<file path="config.mk">
export PLATFORM = ihp-sg13g2
export DESIGN_NAME = func_probe
export DESIGN_NICKNAME = d
export VERILOG_FILES = /design/src/rtl/func_pkg.sv /design/src/rtl/func_probe.sv
export SDC_FILE = /design/constraint.sdc
export NUM_CORES = 1
export LEC_CHECK = 0
export BUFFER_PORTS_ARGS = -buffer_cell sg13g2_buf_2
export CORE_AREA = 20 20 83 86
export CTS_BUF_LIST = sg13g2_buf_8 sg13g2_buf_16
export CTS_CLUSTER_DIAMETER = 150
export DETAILED_ROUTE_END_ITERATION = 10
export DIE_AREA = 0 0 103 106
export GPL_TIMING_DRIVEN = 0
export HOLD_SLACK_MARGIN = 0.02
export SETUP_SLACK_MARGIN = 0.1
export SLEW_MARGIN = 20
export SYNTH_ARGS = -nofsm -noshare
export SYNTH_HDL_FRONTEND = slang
export SYNTH_SLANG_ARGS = --single-unit
</file>
<file path="constraint.sdc">
create_clock -name clk -period 2.08 [get_ports clk]
set_input_delay 0.208 -clock clk [delete_from_list [all_inputs] [get_ports clk]]
set_output_delay 0.208 -clock clk [all_outputs]
set_load 0.01 [all_outputs]
</file>
<file path="src/rtl/func_pkg.sv">
// Shared definitions for the 2-input function probe: FSM state encoding and
// truth-table codes (bit3 = f(0,0), bit2 = f(0,1), bit1 = f(1,0), bit0 = f(1,1)).
package func_pkg;

   localparam logic [1:0] ST_IDLE = 2'd0;
   localparam logic [1:0] ST_RUN  = 2'd1;
   localparam logic [1:0] ST_DONE = 2'd2;

   localparam logic [3:0] FN_ZERO = 4'b0000;
   localparam logic [3:0] FN_AND  = 4'b0001;
   localparam logic [3:0] FN_X    = 4'b0011;
   localparam logic [3:0] FN_Y    = 4'b0101;
   localparam logic [3:0] FN_XOR  = 4'b0110;
   localparam logic [3:0] FN_OR   = 4'b0111;
   localparam logic [3:0] FN_NOR  = 4'b1000;
   localparam logic [3:0] FN_XNOR = 4'b1001;
   localparam logic [3:0] FN_NAND = 4'b1110;
   localparam logic [3:0] FN_ONE  = 4'b1111;

endpackage

</file>
<file path="src/rtl/func_probe.sv">
// Sweeps the four (x,y) input vectors through an external 2-input block,
// waits SETTLE_CYCLES per vector, and rebuilds its truth-table code in sel_out.
module func_probe
   import func_pkg::*;
#(
   parameter int SETTLE_CYCLES = 2
) (
   input  logic       clk,
   input  logic       rst_n,
   input  logic       start,
   input  logic       abort,
   input  logic [3:0] exp_sel,
   input  logic       z,
   output logic       probe_x,
   output logic       probe_y,
   output logic [3:0] sel_out,
   output logic       busy,
   output logic       done,
   output logic       valid,
   output logic       match
);

   localparam logic [3:0] SETTLE_LIM = 4'(SETTLE_CYCLES);

   logic [1:0] state_q, state_d;
   logic [1:0] idx_q, idx_d;
   logic [3:0] cnt_q, cnt_d;
   logic [3:0] sel_q, sel_d;
   logic       busy_q, busy_d;
   logic       done_q, done_d;
   logic       valid_q, valid_d;
   logic       match_q, match_d;

   always_comb begin
      state_d = state_q;
      idx_d   = idx_q;
      cnt_d   = cnt_q;
      sel_d   = sel_q;
      busy_d  = busy_q;
      done_d  = 1'b0;
      valid_d = valid_q;
      match_d = match_q;
      case (state_q)
         ST_IDLE: begin
            if (start) begin
               state_d = ST_RUN;
               busy_d  = 1'b1;
               valid_d = 1'b0;
               match_d = 1'b0;
               idx_d   = 2'd0;
               cnt_d   = 4'd0;
            end
         end
         ST_RUN: begin
            // Abort wins over a capture landing on the same edge.
            if (abort) begin
               state_d = ST_IDLE;
               busy_d  = 1'b0;
               valid_d = 1'b0;
               sel_d   = 4'd0;
               idx_d   = 2'd0;
               cnt_d   = 4'd0;
            end else if (cnt_q == SETTLE_LIM) begin
               sel_d[2'd3 - idx_q] = z;
               cnt_d = 4'd0;
               idx_d = idx_q + 2'd1;
               if (idx_q == 2'd3) begin
                  state_d = ST_DONE;
               end
            end else begin
               cnt_d = cnt_q + 4'd1;
            end
         end
         ST_DONE: begin
            state_d = ST_IDLE;
            done_d  = 1'b1;
            busy_d  = 1'b0;
            valid_d = 1'b1;
            match_d = (sel_q == exp_sel);
         end
         default: begin
            state_d = ST_IDLE;
         end
      endcase
   end

   always_ff @(posedge clk or negedge rst_n) begin
      if (!rst_n) begin
         state_q <= ST_IDLE;
         idx_q   <= 2'd0;
         cnt_q   <= 4'd0;
         sel_q   <= 4'd0;
         busy_q  <= 1'b0;
         done_q  <= 1'b0;
         valid_q <= 1'b0;
         match_q <= 1'b0;
      end else begin
         state_q <= state_d;
         idx_q   <= idx_d;
         cnt_q   <= cnt_d;
         sel_q   <= sel_d;
         busy_q  <= busy_d;
         done_q  <= done_d;
         valid_q <= valid_d;
         match_q <= match_d;
      end
   end

   // Probes are gated by state so they fall to 0,0 the moment reset lands.
   assign probe_x = (state_q == ST_RUN) & idx_q[1];
   assign probe_y = (state_q == ST_RUN) & idx_q[0];
   assign sel_out = sel_q;
   assign busy    = busy_q;
   assign done    = done_q;
   assign valid   = valid_q;
   assign match   = match_q;

endmodule

</file>
Word level (Yosys, flattened, before mapping)
Cells that the tools add are included.

$add $sub $neg: 3. Magnitude comparators: 2. Eq/ne operators: 9. Muxes and demuxes: 25. Bitwise logic cells: 2. Reduce and logical (&&, ||, !) cells: 12.

Operators by type and width (number): $mux W4 (5); $mux W2 (7); $reduce_and A3 Y1 (3); $pmux W2 S2 (2); $pmux W4 S2 (1); $ne A3 B3 Y1 const B (2); $pmux W1 S3 (2); $reduce_and A2 Y1 (3); $reduce_bool A2 Y1 (3); $mux W1 (5); $add A4 B1 Y4 const B (1); $bwmux W4 (1); $eq A2 B2 Y1 const B (2); $eq A4 B2 Y1 const B (1); $eq A4 B4 Y1 (1); $ne A2 B2 Y1 const B (2); $lt A2 B3 Y1 const B (1); $reduce_bool A3 Y1 (1); $add A2 B1 Y2 const B (1); $and A1 B1 Y1 (2); $demux W1 S2 (1); $eq A2 B1 Y1 const B (1); $ge A2 B1 Y1 const B (1); $logic_not A2 Y1 (1); 3 further kinds (3).

Bits in registers: 16. Input bits: 9. Output and inout port bits: 10. Word-level logic and storage cells: 61.

Longest topological paths before layout
Gate-level depths: netlist of the first run.

Depth after elaboration: 8. Depth in mapped cells: 4. Depth with buffers taken out: 4.

Worst setup path before layout of the first run
Ideal clock, no wire load.

Path kind: register to register. Start point: register cnt_q[1]. End point: register sel_q[1] (netlist: sel_out[1]). Library setup time: 0.119 ns. Arrival: 0.745 ns. Required time: 1.961 ns. Path slack: 1.216 ns. Stages on the path, launching flop included: 5. Path buffers: 0. Period minus slack after synthesis: 0.864 ns. Path through: dfrbpq_1 -> nor2b_2 -> nand4_1 -> mux2_1 -> a21o_1.

Word-level cells in the longest chain between the ends: 3.

Ends and longest elaborated chain: start, declared (line func_probe.sv:27) `logic [3:0] cnt_q, cnt_d;`; start signal, assigned (line func_probe.sv:100) `cnt_q <= cnt_d;`; $eq A4 B2 Y1 (line func_probe.sv:63) `end else if (cnt_q == SETTLE_LIM) begin`; $reduce_bool A2 Y1 (no source line); $reduce_and A2 Y1 (no source line); end signal, assigned (line func_probe.sv:101) `sel_q <= sel_d;`; end, declared (line func_probe.sv:28) `logic [3:0] sel_q, sel_d;`.

Every way passes these cells. A chain may end at the register's enable or synchronous reset.

Worst setup path in the final report of the first run
Start point: register cnt_q[1]. End point: register sel_q[0] (netlist: sel_out[0]).

Same word-level chain as after synthesis.

==> key figures, run 1 <==
Clock tree
  • CTS Hold Bufs: 0
  • Clk slew on worst S/H paths: 0.02 ns
  • Post-CTS setup buffers: 0
  • Worst skew pair latency: about 0.14 ns
  • Root Driver: buf_8
  • CTS buffer count: 5
  • CTS sink count: 16
  • Max clock buf depth: 2
  • Gates resized, CTS repair: 0
  • H-tree Lvls: 2
  • CTS tree: built

Routing
  • Router iterations before antenna repair: 4
  • Routed Antenna Nets: 0
  • Metal2 WL: 1.54 mm
  • 1st-iter DRT viols: 51
  • Avg WL per Cell: approximately 24 µm
  • Vias post-DR: a little over 700
  • Metal3 routed WL: 1.29 mm
  • DRC viols: 0
  • Metal4 routed WL: about 4 µm
  • Vias/cell: between 5 and 6
  • Post-Route WL: 2.83 mm
  • Top Layer Used: Metal4

Global route
  • GRT Total Usage: 4.10%
  • Vias in the first global route: roughly 760
  • First-pass GRT wire length: 4.71 mm
  • Largest net degree at the start of global routing: 9
  • Gr ovfl total: 0
  • Initial antenna violation count: 0

Cells and area
  • Nets@finish: roughly 130
  • Fraction of layout instances using a drive strength above 1: 24.2%
  • Ant diodes: 0
  • Area growth syn-to-layout: 19.0%
  • Final Instance Area: 1850 µm²
  • Post-Route Utilization: ~49%

Timing
  • Max-fanout violation count: 0
  • Post-route setup slack: 1.09 ns
  • Skew final: between 0.0015 and 0.002 ns
  • TNS Setup: 0 ns
  • Tmin final: 0.987 ns
  • Period utilization: a little under half
  • FMAX: roughly 1000 MHz
  • Endpoints failing hold: 0
  • Unrepaired setup endpoints after global routing: no
  • Final setup vio count: 0
  • Final Max Slew Viols: 0
  • Tightest Pin Transition: 0.266 ns
  • Rel. slew slack: 89.4%

Synth
  • Compound-Gate Fraction of Synth Area: roughly an eighth
  • Post-synthesis mux area share: about 2.3%
  • Synth cell types: 26
  • XOR/XNOR share of the synthesized area: roughly 4.7%
  • Ys flop type: dfrbpq_1
  • Simple-Gate Fraction of Synth Area: around 29%
  • Largest family of logic cells by synthesized area: simple AND/OR/NAND/NOR gates
  • Seq/Total Area, Yosys: 50.3%
  • Synth Register Bits: 16
  • Cell taking the most area after synthesis: dfrbpq_1
  • Cell area after synthesis: around 1600 µm²
  • Syn_area_per_cell: about 16 µm²
  • Largest cells by area after synthesis: dfrbpq_1 (50%), o21ai_1 (4.1%), xor2_1 (3.7%)
  • Cells after Synth: 95
  • Synthesized net count: between 100 and 150
  • Post-synth top area share: approximately half
  • YS warnings: 1

Setup path
  • Worst-path fanout max: 8
  • R2R Path End: sel_out[0]$_DFFE_PN0P_
  • Setup crit end: sel_out[0]$_DFFE_PN0P_
  • Crit end category: register
  • WP data arrival: 1.00 ns
  • Worst r2r path cells: 4
  • Kind of critical path: register to register
  • Worst Path Required: roughly 2.1 ns
  • Worst R2R Start: cnt_q[1]$_DFFE_PN0P_
  • CP Launch Point: cnt_q[1]$_DFFE_PN0P_
  • Reg-to-reg setup timing slack: 1.09 ns
  • Startpoint types: register

Job
  • # Max-Cap Violations: 0

Die
  • Chip Height: 106 µm
  • Die area: 10,900 µm²
  • IO Pins: 19
  • Tap Cells: 0
  • Rows: 16
  • Core area: approximately 3800 µm²
  • Initial Utilization: between 40% and 50%
  • Die W: about 100 µm

Place
  • GPL Wtd Cong: slightly below 0.5
  • Area post-placement: roughly 1700 µm²
  • Detailed placement HPWL: 2.22 mm
  • # port buffers: 18
  • DP Worst Slack: about 1.1 ns

Pwr
  • Power Density: about 500 nW/µm²
  • VDD IR max: roughly 4.3 mV
  • Leakage: about 0.13 µW

Min path
  • Hold Path Class: input pin to async pin

Outcome
  • Status: completed
[layer usage]
layer	vias to the layer above	track usage, %
Metal4	0	0
Metal2	316	10.2
Metal5	-	0
Metal1	398	-
Metal3	2	6.71
[layout make-up]
class	instances	area (µm²)
Fill cell	233	1920
Sequential cell	16	784
Multi-Input combinational cell	72	737
Timing Repair Buffer	20	178
Clock buffer	5	118
Inverter	7	38.1
[flip-flops by register name, indices dropped and copies added, names as in the netlist]
register	flops
sel_out	4
busy	1
done	1
cnt_q	4
match	1
state_q	2
valid	1
idx_q	2
[cell families (layout without fill, tap and decap cells)]
group                     after synthesis  after routing
muxes                                   2              2
AOI/OAI and AO/OA                      18             18
DFF                                    16             16
xor gates and xnor gates                5              5
and+or+nand+nor                        47             47
buffers and inverters                   7             32
[layout by cell type, fill, tap and decap left out, types with 2 or more instances in the layout]
master,instances
buf_2,18
dfrbpq_1,16
inv_1,7
o21ai_1,7
nand2_1,7
nor2_1,6
nand3_1,6
nand4_1,5
a21oi_1,5
buf_8,5
xor2_1,4
nor3_1,4
nor2b_1,3
a21o_1,3
nand2b_1,3
nor2b_2,2
or2_1,2
and2_1,2
a22oi_1,2
mux2_1,2
nand3b_1,2
buf_1,2
[worst max-delay path, cell delays in order (launching register included)]
cell      delay (ns)
dfrbpq_1        0.21
nor2b_2         0.20
nand4_1         0.26
nand3b_1        0.10
nand3_1         0.08
[cell usage after synthesis, drive strengths merged (2+ instances only)]
cell / n
dfrbpq: 16
nand2: 8
inv: 7
nor2: 7
o21ai: 7
nand3: 6
a21oi: 5
nand4: 5
nor2b: 5
nor3: 5
nand2b: 4
xor2: 4
a21o: 3
a22oi: 2
and2: 2
mux2: 2
nand3b: 2
or2: 2
[through the flow]
step / power, µW / instances / hold WS [ns]
5_1_grt: 964 / 120 / 0.237
2_1_floorplan: 605 / 95 / 0.292
6_report: 922 / 120 / 0.242
3_5_place_dp: 668 / 115 / 0.299
4_1_cts: 933 / 120 / 0.241
3_3_place_gp: 664 / 113 / 0.287
[worst min path at each step]
stage | start | endpoint | cells past startpoint
2_1_floorplan | cnt_q[3]$_DFFE_PN0P_ | cnt_q[3]$_DFFE_PN0P_ | 2
6_report | rst_n | state_q[1]$_DFFE_PN0P_ | 1
3_5_place_dp | match$_DFFE_PN0P_ | match$_DFFE_PN0P_ | 2
4_1_cts | rst_n | state_q[1]$_DFFE_PN0P_ | 1
3_3_place_gp | match$_DFFE_PN0P_ | match$_DFFE_PN0P_ | 2
5_1_grt | rst_n | state_q[1]$_DFFE_PN0P_ | 1
[report_power, final]
part / internal [µW] / switching (µW) / total, µW
clock: 176 / 85.5 / 262
combinational: 76.5 / 65.4 / 142
sequential: 485 / 33.7 / 518
total: 738 / 185 / 922
Note: power is estimated with default switching activity, not from simulation.
==> run 2, diff against run 1 <==
==> constraint.sdc (replaced) <==
create_clock -name clk -period 0.9 [get_ports clk]
set_input_delay 0.09 -clock clk [delete_from_list [all_inputs] [get_ports clk]]
set_output_delay 0.09 -clock clk [all_outputs]
set_load 0.01 [all_outputs]
==> run 2 against run 1 <==
Compared with the run above: sequential share of layout area decreased by 4.0 points; maximum frequency increased by 16%; combinational power increased to 2.6 times the previous value; setup slack got worse by 1.0 ns; global-route usage increased by 0.39 points; non-clock buffer count increased by 20; cell area increased by 12%; die area unchanged; clock skew about the same; utilization increased by 5.9 points; wire length increased by 13%; highest routed layer unchanged.
==> key figures, run 2 (same netlist as run 1, synthesis figures left out) <==
Cells and area
  • Fill cells: 220 (-5.6%)
  • Leading cell types in the layout, fill and taps excluded: buf_2 (23), buf_1 (16), dfrbpq_1 (10)
  • Fraction of layout instances using a drive strength above 1: 32.4% (+8.2 points)
  • Most common cell after layout, fill and taps aside: buf_2
  • Nets@finish: 151 (+15%)
  • Area growth syn-to-layout: 33.2%
  • Ant diodes: 0 (unchanged)
  • Post-Route Utilization: 55.0% (+5.9 points)
  • Layout Cells excl Fill: 142 (+18%)

Clock tree
  • Clk slew on worst S/H paths: 0.03 ns (about the same)
  • CTS sink count: 16 (unchanged)
  • CTS tree: built
  • H-tree Lvls: 2 (unchanged)
  • CTS Hold Bufs: 0 (unchanged)
  • Max clock buf depth: 2 (unchanged)
  • Root Driver: buf_8
  • CTS buffer count: 5 (unchanged)
  • Worst skew pair latency: 0.14 ns (about the same)

Die
  • Die area: 10,900 µm² (unchanged)
  • Tap Cells: 0 (unchanged)
  • Rows: 16 (unchanged)
  • Chip Height: 106 µm (unchanged)
  • Core area: 3770 µm² (unchanged)
  • Die W: 103 µm (unchanged)
  • IO Pins: 19 (unchanged)
  • Initial Utilization: 41.3% (unchanged)

Setup path
  • Worst-path fanout max: 6 (-2)
  • Kind of critical path: register to register
  • Worst Path Required: 0.92 ns (-1.17 ns)
  • Startpoint types: register
  • Delay-heaviest family, CP: simple AND/OR/NAND/NOR gates
  • Crit path cell chain: nor2b_2 -> nand4_1 -> buf_2 -> nand2b_1 -> nand3_1
  • Buf+Inv Stages, Crit Path: 1 (+1)
  • Crit end category: register
  • Worst path max stage delay: 0.18 ns (-0.08 ns)
  • Slowest cell on the critical path: dfrbpq_2
  • WP data arrival: 0.87 ns (-0.13 ns)

Routing
  • 1st-iter DRT viols: 58 (+14%)
  • Metal2 WL: 1.76 mm (+15%)
  • DRC viols: 0 (unchanged)
  • Router iterations before antenna repair: 4 (unchanged)
  • Post-Route WL: 3.20 mm (+13%)
  • Avg WL per Cell: 22.5 µm (-4.5%)
  • Vias/cell: 5.81 (-2.6%)
  • Metal4 routed WL: 81 µm (+1900%)
  • Vias post-DR: 825 (+15%)
  • Routed Antenna Nets: 0 (unchanged)
  • Metal3 routed WL: 1.35 mm (+5.3%)

Pwr
  • P_sw: 457 µW (+150%)
  • Sequential power share: 54.6% (-1.6 points)
  • Combinational Power Share: 16.8% (+1.4 points)
  • P_int: 1740 µW (+140%)
  • Switch share: 20.8% (+0.79 points)
  • Power Density: 1060 nW/µm² (+110%)
  • Leakage: 0.117 µW (-7.4%)
  • Clk pwr share: 28.5% (about the same)
  • VDD IR max: 12.2 mV (+180%)

Timing
  • Tightest Pin Transition: 0.278 ns (+0.0120 ns)
  • Unrepaired setup endpoints after global routing: yes
  • Final setup vio count: 0 (unchanged)
  • Endpoints failing hold: 0 (unchanged)
  • Tmin final: 0.848 ns (-0.139 ns)
  • Final Max Slew Viols: 0 (unchanged)
  • Period utilization: 94.3% (+47 points)
  • Max-fanout violation count: 0 (unchanged)
  • Rel. slew slack: 88.9% (-0.48 points)
  • Skew final: 0.00209 ns (+0.000438 ns)
  • FMAX: 1180 MHz (+16%)

Place
  • # port buffers: 18 (unchanged)
  • Detailed placement HPWL: 2.18 mm (-1.7%)
  • GPL Wtd Cong: 0.488 (-0.61%)
  • # placed instances: 115 (unchanged)

Global route
  • Largest net degree at the start of global routing: 9 (unchanged)
  • Gr ovfl total: 0 (unchanged)
  • First-pass GRT wire length: 5.19 mm (+10%)
  • GRT Total Usage: 4.49% (+0.39 points)
  • Initial antenna violation count: 0 (unchanged)
  • Vias in the first global route: 841 (+10%)

Job
  • # Max-Cap Violations: 0 (unchanged)

Min path
  • Hold Path Class: input pin to async pin

Outcome
  • Status: completed
-- run 2: cell count changes in the layout (fill, tap and decap cells not counted), sizes merged --
cell / before / now
buf: 25 / 45
inv: 7 / 9
-- run 2: area by class of cell --
class | count | area [µm²] | area share, %
Clock inverter | 2 | 10.9 | 0.524
Multi-Input combinational cell | 72 | 760 | 36.6
Timing Repair Buffer | 40 | 348 | 16.8
Sequential cell | 16 | 795 | 38.3
Clock buffer | 5 | 118 | 5.68
Inverter | 7 | 43.5 | 2.10
-- run 2: worst paths after layout --
path                                            from                endpoint  slack, ns  cells after the start
worst max-delay path            cnt_q[1]$_DFFE_PN0P_  sel_out[2]$_DFFE_PN0P_       0.05                      5
worst min-delay path                           rst_n  state_q[1]$_DFFE_PN0P_       0.12                      1
worst max register to register  cnt_q[1]$_DFFE_PN0P_  sel_out[2]$_DFFE_PN0P_       0.05                      5
worst min register to register     match$_DFFE_PN0P_       match$_DFFE_PN0P_       0.30                      2
max in group asynchronous                      rst_n  sel_out[2]$_DFFE_PN0P_       0.21                      3
min in group clk                               start        busy$_DFFE_PN0P_       0.17                      3
-- run 2: worst register-to-register path: cells and delay by family (launching register included) --
family | cells | stage delay, ns
simple gates | 4 | 0.42
buf+inv | 1 | 0.12
flops | 1 | 0.18
-- run 2: repair_timing --
action,4_1_cts,5_1_grt
setup endpoints to repair,14,13
setup buffers,18,2
pin swaps,9,9
resized for setup,5,8
-- run 2: layer usage --
metal | vias up | share of wire (%) | track usage (%)
Metal1 | 441 | - | -
Metal3 | 18 | 42 | 6.95
Metal4 | 0 | 2.5 | 0
Metal5 | - | 0 | 0
Metal2 | 366 | 55 | 11.7
-- run 2: per-stage QoR --
step / total power [µW] / setup TNS (ns) / cell area [µm²] / setup WS [ns] / hold slack (ns)
2_1_floorplan: 1400 / 0 / 1560 / 0.0778 / 0.187
3_3_place_gp: 1540 / -0.0157 / 1730 / -0.0157 / 0.287
3_5_place_dp: 1540 / -0.0623 / 1740 / -0.0333 / 0.269
4_1_cts: 2210 / 0 / 2020 / 0.0628 / 0.121
5_1_grt: 2280 / -0.000168 / 2080 / -0.000168 / 0.116
6_report: 2200 / 0 / 2080 / 0.0516 / 0.122
-- run 2: power groups by stage --
stage | registers (µW) | clock network, µW | logic, µW
floorplan | 1210 | 0 | 186
global placement | 1210 | 0 | 331
detailed placement | 1210 | 0 | 335
CTS | 1200 | 638 | 367
global route | 1210 | 665 | 410
finish | 1200 | 626 | 370
==> run 3, diff against run 2 <==
--- a/config.mk
+++ b/config.mk
@@ -11,7 +11,6 @@
 export CTS_CLUSTER_DIAMETER = 150
 export DETAILED_ROUTE_END_ITERATION = 10
 export DIE_AREA = 0 0 103 106
-export GPL_TIMING_DRIVEN = 0
 export HOLD_SLACK_MARGIN = 0.02
 export SETUP_SLACK_MARGIN = 0.1
 export SLEW_MARGIN = 20
==> run 3 against run 2 <==
Compared with the run above: utilization rose by 0.53 points; maximum frequency shrank 1.7%; worst hold slack improved by 0.051 ns; sequential cell count did not move; clock power decreased by 0.8%; clock-buffer cell count unchanged; combinational power up 8.4%; global-route usage hardly changed; critical endpoint is now sel_out[0]$_DFFE_PN0P_.
==> key figures, run 3 (same netlist as run 1, synthesis figures left out) <==
Outcome
  • Status: completed

Timing
  • Tmin final: 0.863 ns (+0.0146 ns)
  • Period utilization: 95.9% (+1.6 points)
  • Final setup vio count: 0 (unchanged)
  • Skew final: 0.00407 ns (+0.00199 ns)
  • Hold Worst Slack: 0.173 ns (+0.0515 ns)
  • Unrepaired setup endpoints after global routing: yes
  • Endpoints failing hold: 0 (unchanged)
  • FMAX: 1160 MHz (-1.7%)
  • Post-route setup slack: 0.0370 ns (-0.0146 ns)
  • TNS Setup: 0 ns (unchanged)
  • Final Max Slew Viols: 0 (unchanged)
  • Max-fanout violation count: 0 (unchanged)
  • Tightest Pin Transition: 0.278 ns (-0.000609 ns)
  • Rel. slew slack: 88.9% (about the same)

Setup path
  • Crit end category: register
  • R2R Path End: sel_out[0]$_DFFE_PN0P_
  • Kind of critical path: register to register
  • Worst path max stage delay: 0.18 ns (about the same)
  • Worst Path Required: 0.92 ns (about the same)
  • Crit path cell chain: nor2b_2 -> buf_1 -> nand4_1 -> buf_4 -> nand2b_1 -> nand3_1
  • Slowest cell on the critical path: dfrbpq_2
  • Delay-heaviest family, CP: simple AND/OR/NAND/NOR gates
  • Worst r2r path cells: 6 (+1)
  • Buf+Inv Stages, Crit Path: 2 (+1)
  • Startpoint types: register
  • Worst R2R Start: cnt_q[1]$_DFFE_PN0P_
  • Worst-path fanout max: 6 (unchanged)
  • Reg-to-reg setup timing slack: 0.04 ns (about the same)
  • WP data arrival: 0.89 ns (+0.02 ns)

Cells and area
  • Reg area: 793 µm² (-0.23%)
  • Area growth syn-to-layout: 34.5%
  • Layout Cells excl Fill: 144 (+1.4%)
  • Fill cells: 219 (-0.45%)
  • Final Instance Area: 2100 µm² (+0.96%)
  • Leading cell types in the layout, fill and taps excluded: buf_2 (22), buf_1 (17), dfrbpq_1 (11)
  • Nets@finish: 153 (+1.3%)
  • Most common cell after layout, fill and taps aside: buf_2
  • Fraction of layout instances using a drive strength above 1: 31.3% (-1.1 points)
  • Ant diodes: 0 (unchanged)
  • Multi-input gate area: 751 µm² (-1.2%)

Pwr
  • VDD IR max: 6.83 mV (-44%)
  • Power Density: 1060 nW/µm² (about the same)
  • Leakage: 0.117 µW (-0.17%)

Job
  • # Max-Cap Violations: 0 (unchanged)

Place
  • GPL Wtd Cong: 0.489 (+0.31%)
  • # port buffers: 18 (unchanged)
  • DP Worst Slack: 0.00462 ns (+0.0379 ns)
  • # placed instances: 126 (+9.6%)
  • Area post-placement: 1820 µm² (+4.7%)
  • Detailed placement HPWL: 2.35 mm (+7.6%)

Routing
  • Metal3 routed WL: 1.40 mm (+3.6%)
  • 1st-iter DRT viols: 39 (-33%)
  • Metal2 WL: 1.69 mm (-4.2%)
  • Avg WL per Cell: 22.4 µm (-0.40%)
  • Vias post-DR: 823 (-0.24%)
  • DRC viols: 0 (unchanged)
  • Post-Route WL: 3.23 mm (+1.0%)
  • Router iterations before antenna repair: 5 (+1)
  • Metal4 routed WL: 137 µm (+69%)
  • Routed Antenna Nets: 0 (unchanged)
  • Vias/cell: 5.72 (-1.6%)

Min path
  • Hold Path Class: input pin to async pin

Die
  • Core area: 3770 µm² (unchanged)
  • Initial Utilization: 41.3% (unchanged)
  • Die W: 103 µm (unchanged)
  • Rows: 16 (unchanged)
  • Chip Height: 106 µm (unchanged)
  • Die area: 10,900 µm² (unchanged)
  • Tap Cells: 0 (unchanged)
  • IO Pins: 19 (unchanged)

Clock tree
  • CTS tree: built
  • Worst skew pair latency: 0.14 ns (about the same)
  • CTS sink count: 16 (unchanged)
  • Max clock buf depth: 2 (unchanged)
  • Clk slew on worst S/H paths: 0.03 ns (about the same)
  • Root Driver: buf_8
  • H-tree Lvls: 2 (unchanged)
  • CTS Hold Bufs: 0 (unchanged)
  • CTS buffer count: 5 (unchanged)

Global route
  • Gr ovfl total: 0 (unchanged)
  • First-pass GRT wire length: 5.13 mm (-1.1%)
  • Largest net degree at the start of global routing: 9 (unchanged)
  • GRT Total Usage: 4.44% (-0.048 points)
  • Vias in the first global route: 889 (+5.7%)
  • Initial antenna violation count: 0 (unchanged)
run 3: cell count changes in the layout (fill, tap and decap cells not counted), sizes merged:
cell / previous run / this run
buf: 45 / 47
run 3: final cells by class:
type | instances | share of cell area (%)
clock buffers | 5 | 5.63
clock inverters | 2 | 0.519
inverters | 7 | 1.82
multi-input cells | 72 | 35.8
flip-flops and latches | 16 | 37.8
repair buffers | 42 | 18.4
run 3: power by group:
group	total, µW	switching, µW	internal, µW
sequential	1200	70.2	1120
combinational	401	179	222
clock	621	206	415
total	2220	455	1760
run 3: layer usage:
metal / up-vias / track usage, % / share of wire (%)
Metal1: 446 / - / -
Metal2: 354 / 10.7 / 52
Metal3: 23 / 7.31 / 43
Metal4: 0 / 0.276 / 4.2
Metal5: - / 0 / 0
run 3: worst max path at each step:
stage / from / end / slack [ns] / cells past startpoint
final: cnt_q[1]$_DFFE_PN0P_ / sel_out[0]$_DFFE_PN0P_ / 0.04 / 6
after floorplan: cnt_q[1]$_DFFE_PN0P_ / sel_out[1]$_DFFE_PN0P_ / 0.08 / 4
after CTS: cnt_q[1]$_DFFE_PN0P_ / sel_out[1]$_DFFE_PN0P_ / 0.05 / 4
after global placement: state_q[1]$_DFFE_PN0P_ / cnt_q[1]$_DFFE_PN0P_ / 0.04 / 4
after global routing: cnt_q[1]$_DFFE_PN0P_ / sel_out[0]$_DFFE_PN0P_ / -0.03 / 6
after detailed placement: cnt_q[3]$_DFFE_PN0P_ / sel_out[0]$_DFFE_PN0P_ / 0.005 / 4
run 3: repair_timing:
| item | 4_1_cts | 5_1_grt |
|---|---|---|
| pin swaps | 6 | 7 |
| resized for setup | 6 | 8 |
| setup endpoints to repair | 13 | 14 |
| setup buffers | 7 | 4 |
run 3: metrics by stage:
step / total power [µW] / util (%)
final: 2220 / 55.5
after global routing: 2310 / 55.5
after CTS: 2220 / 54.2
after detailed placement: 1560 / 48.3
after global placement: 1560 / 48.3
after floorplan: 1400 / -
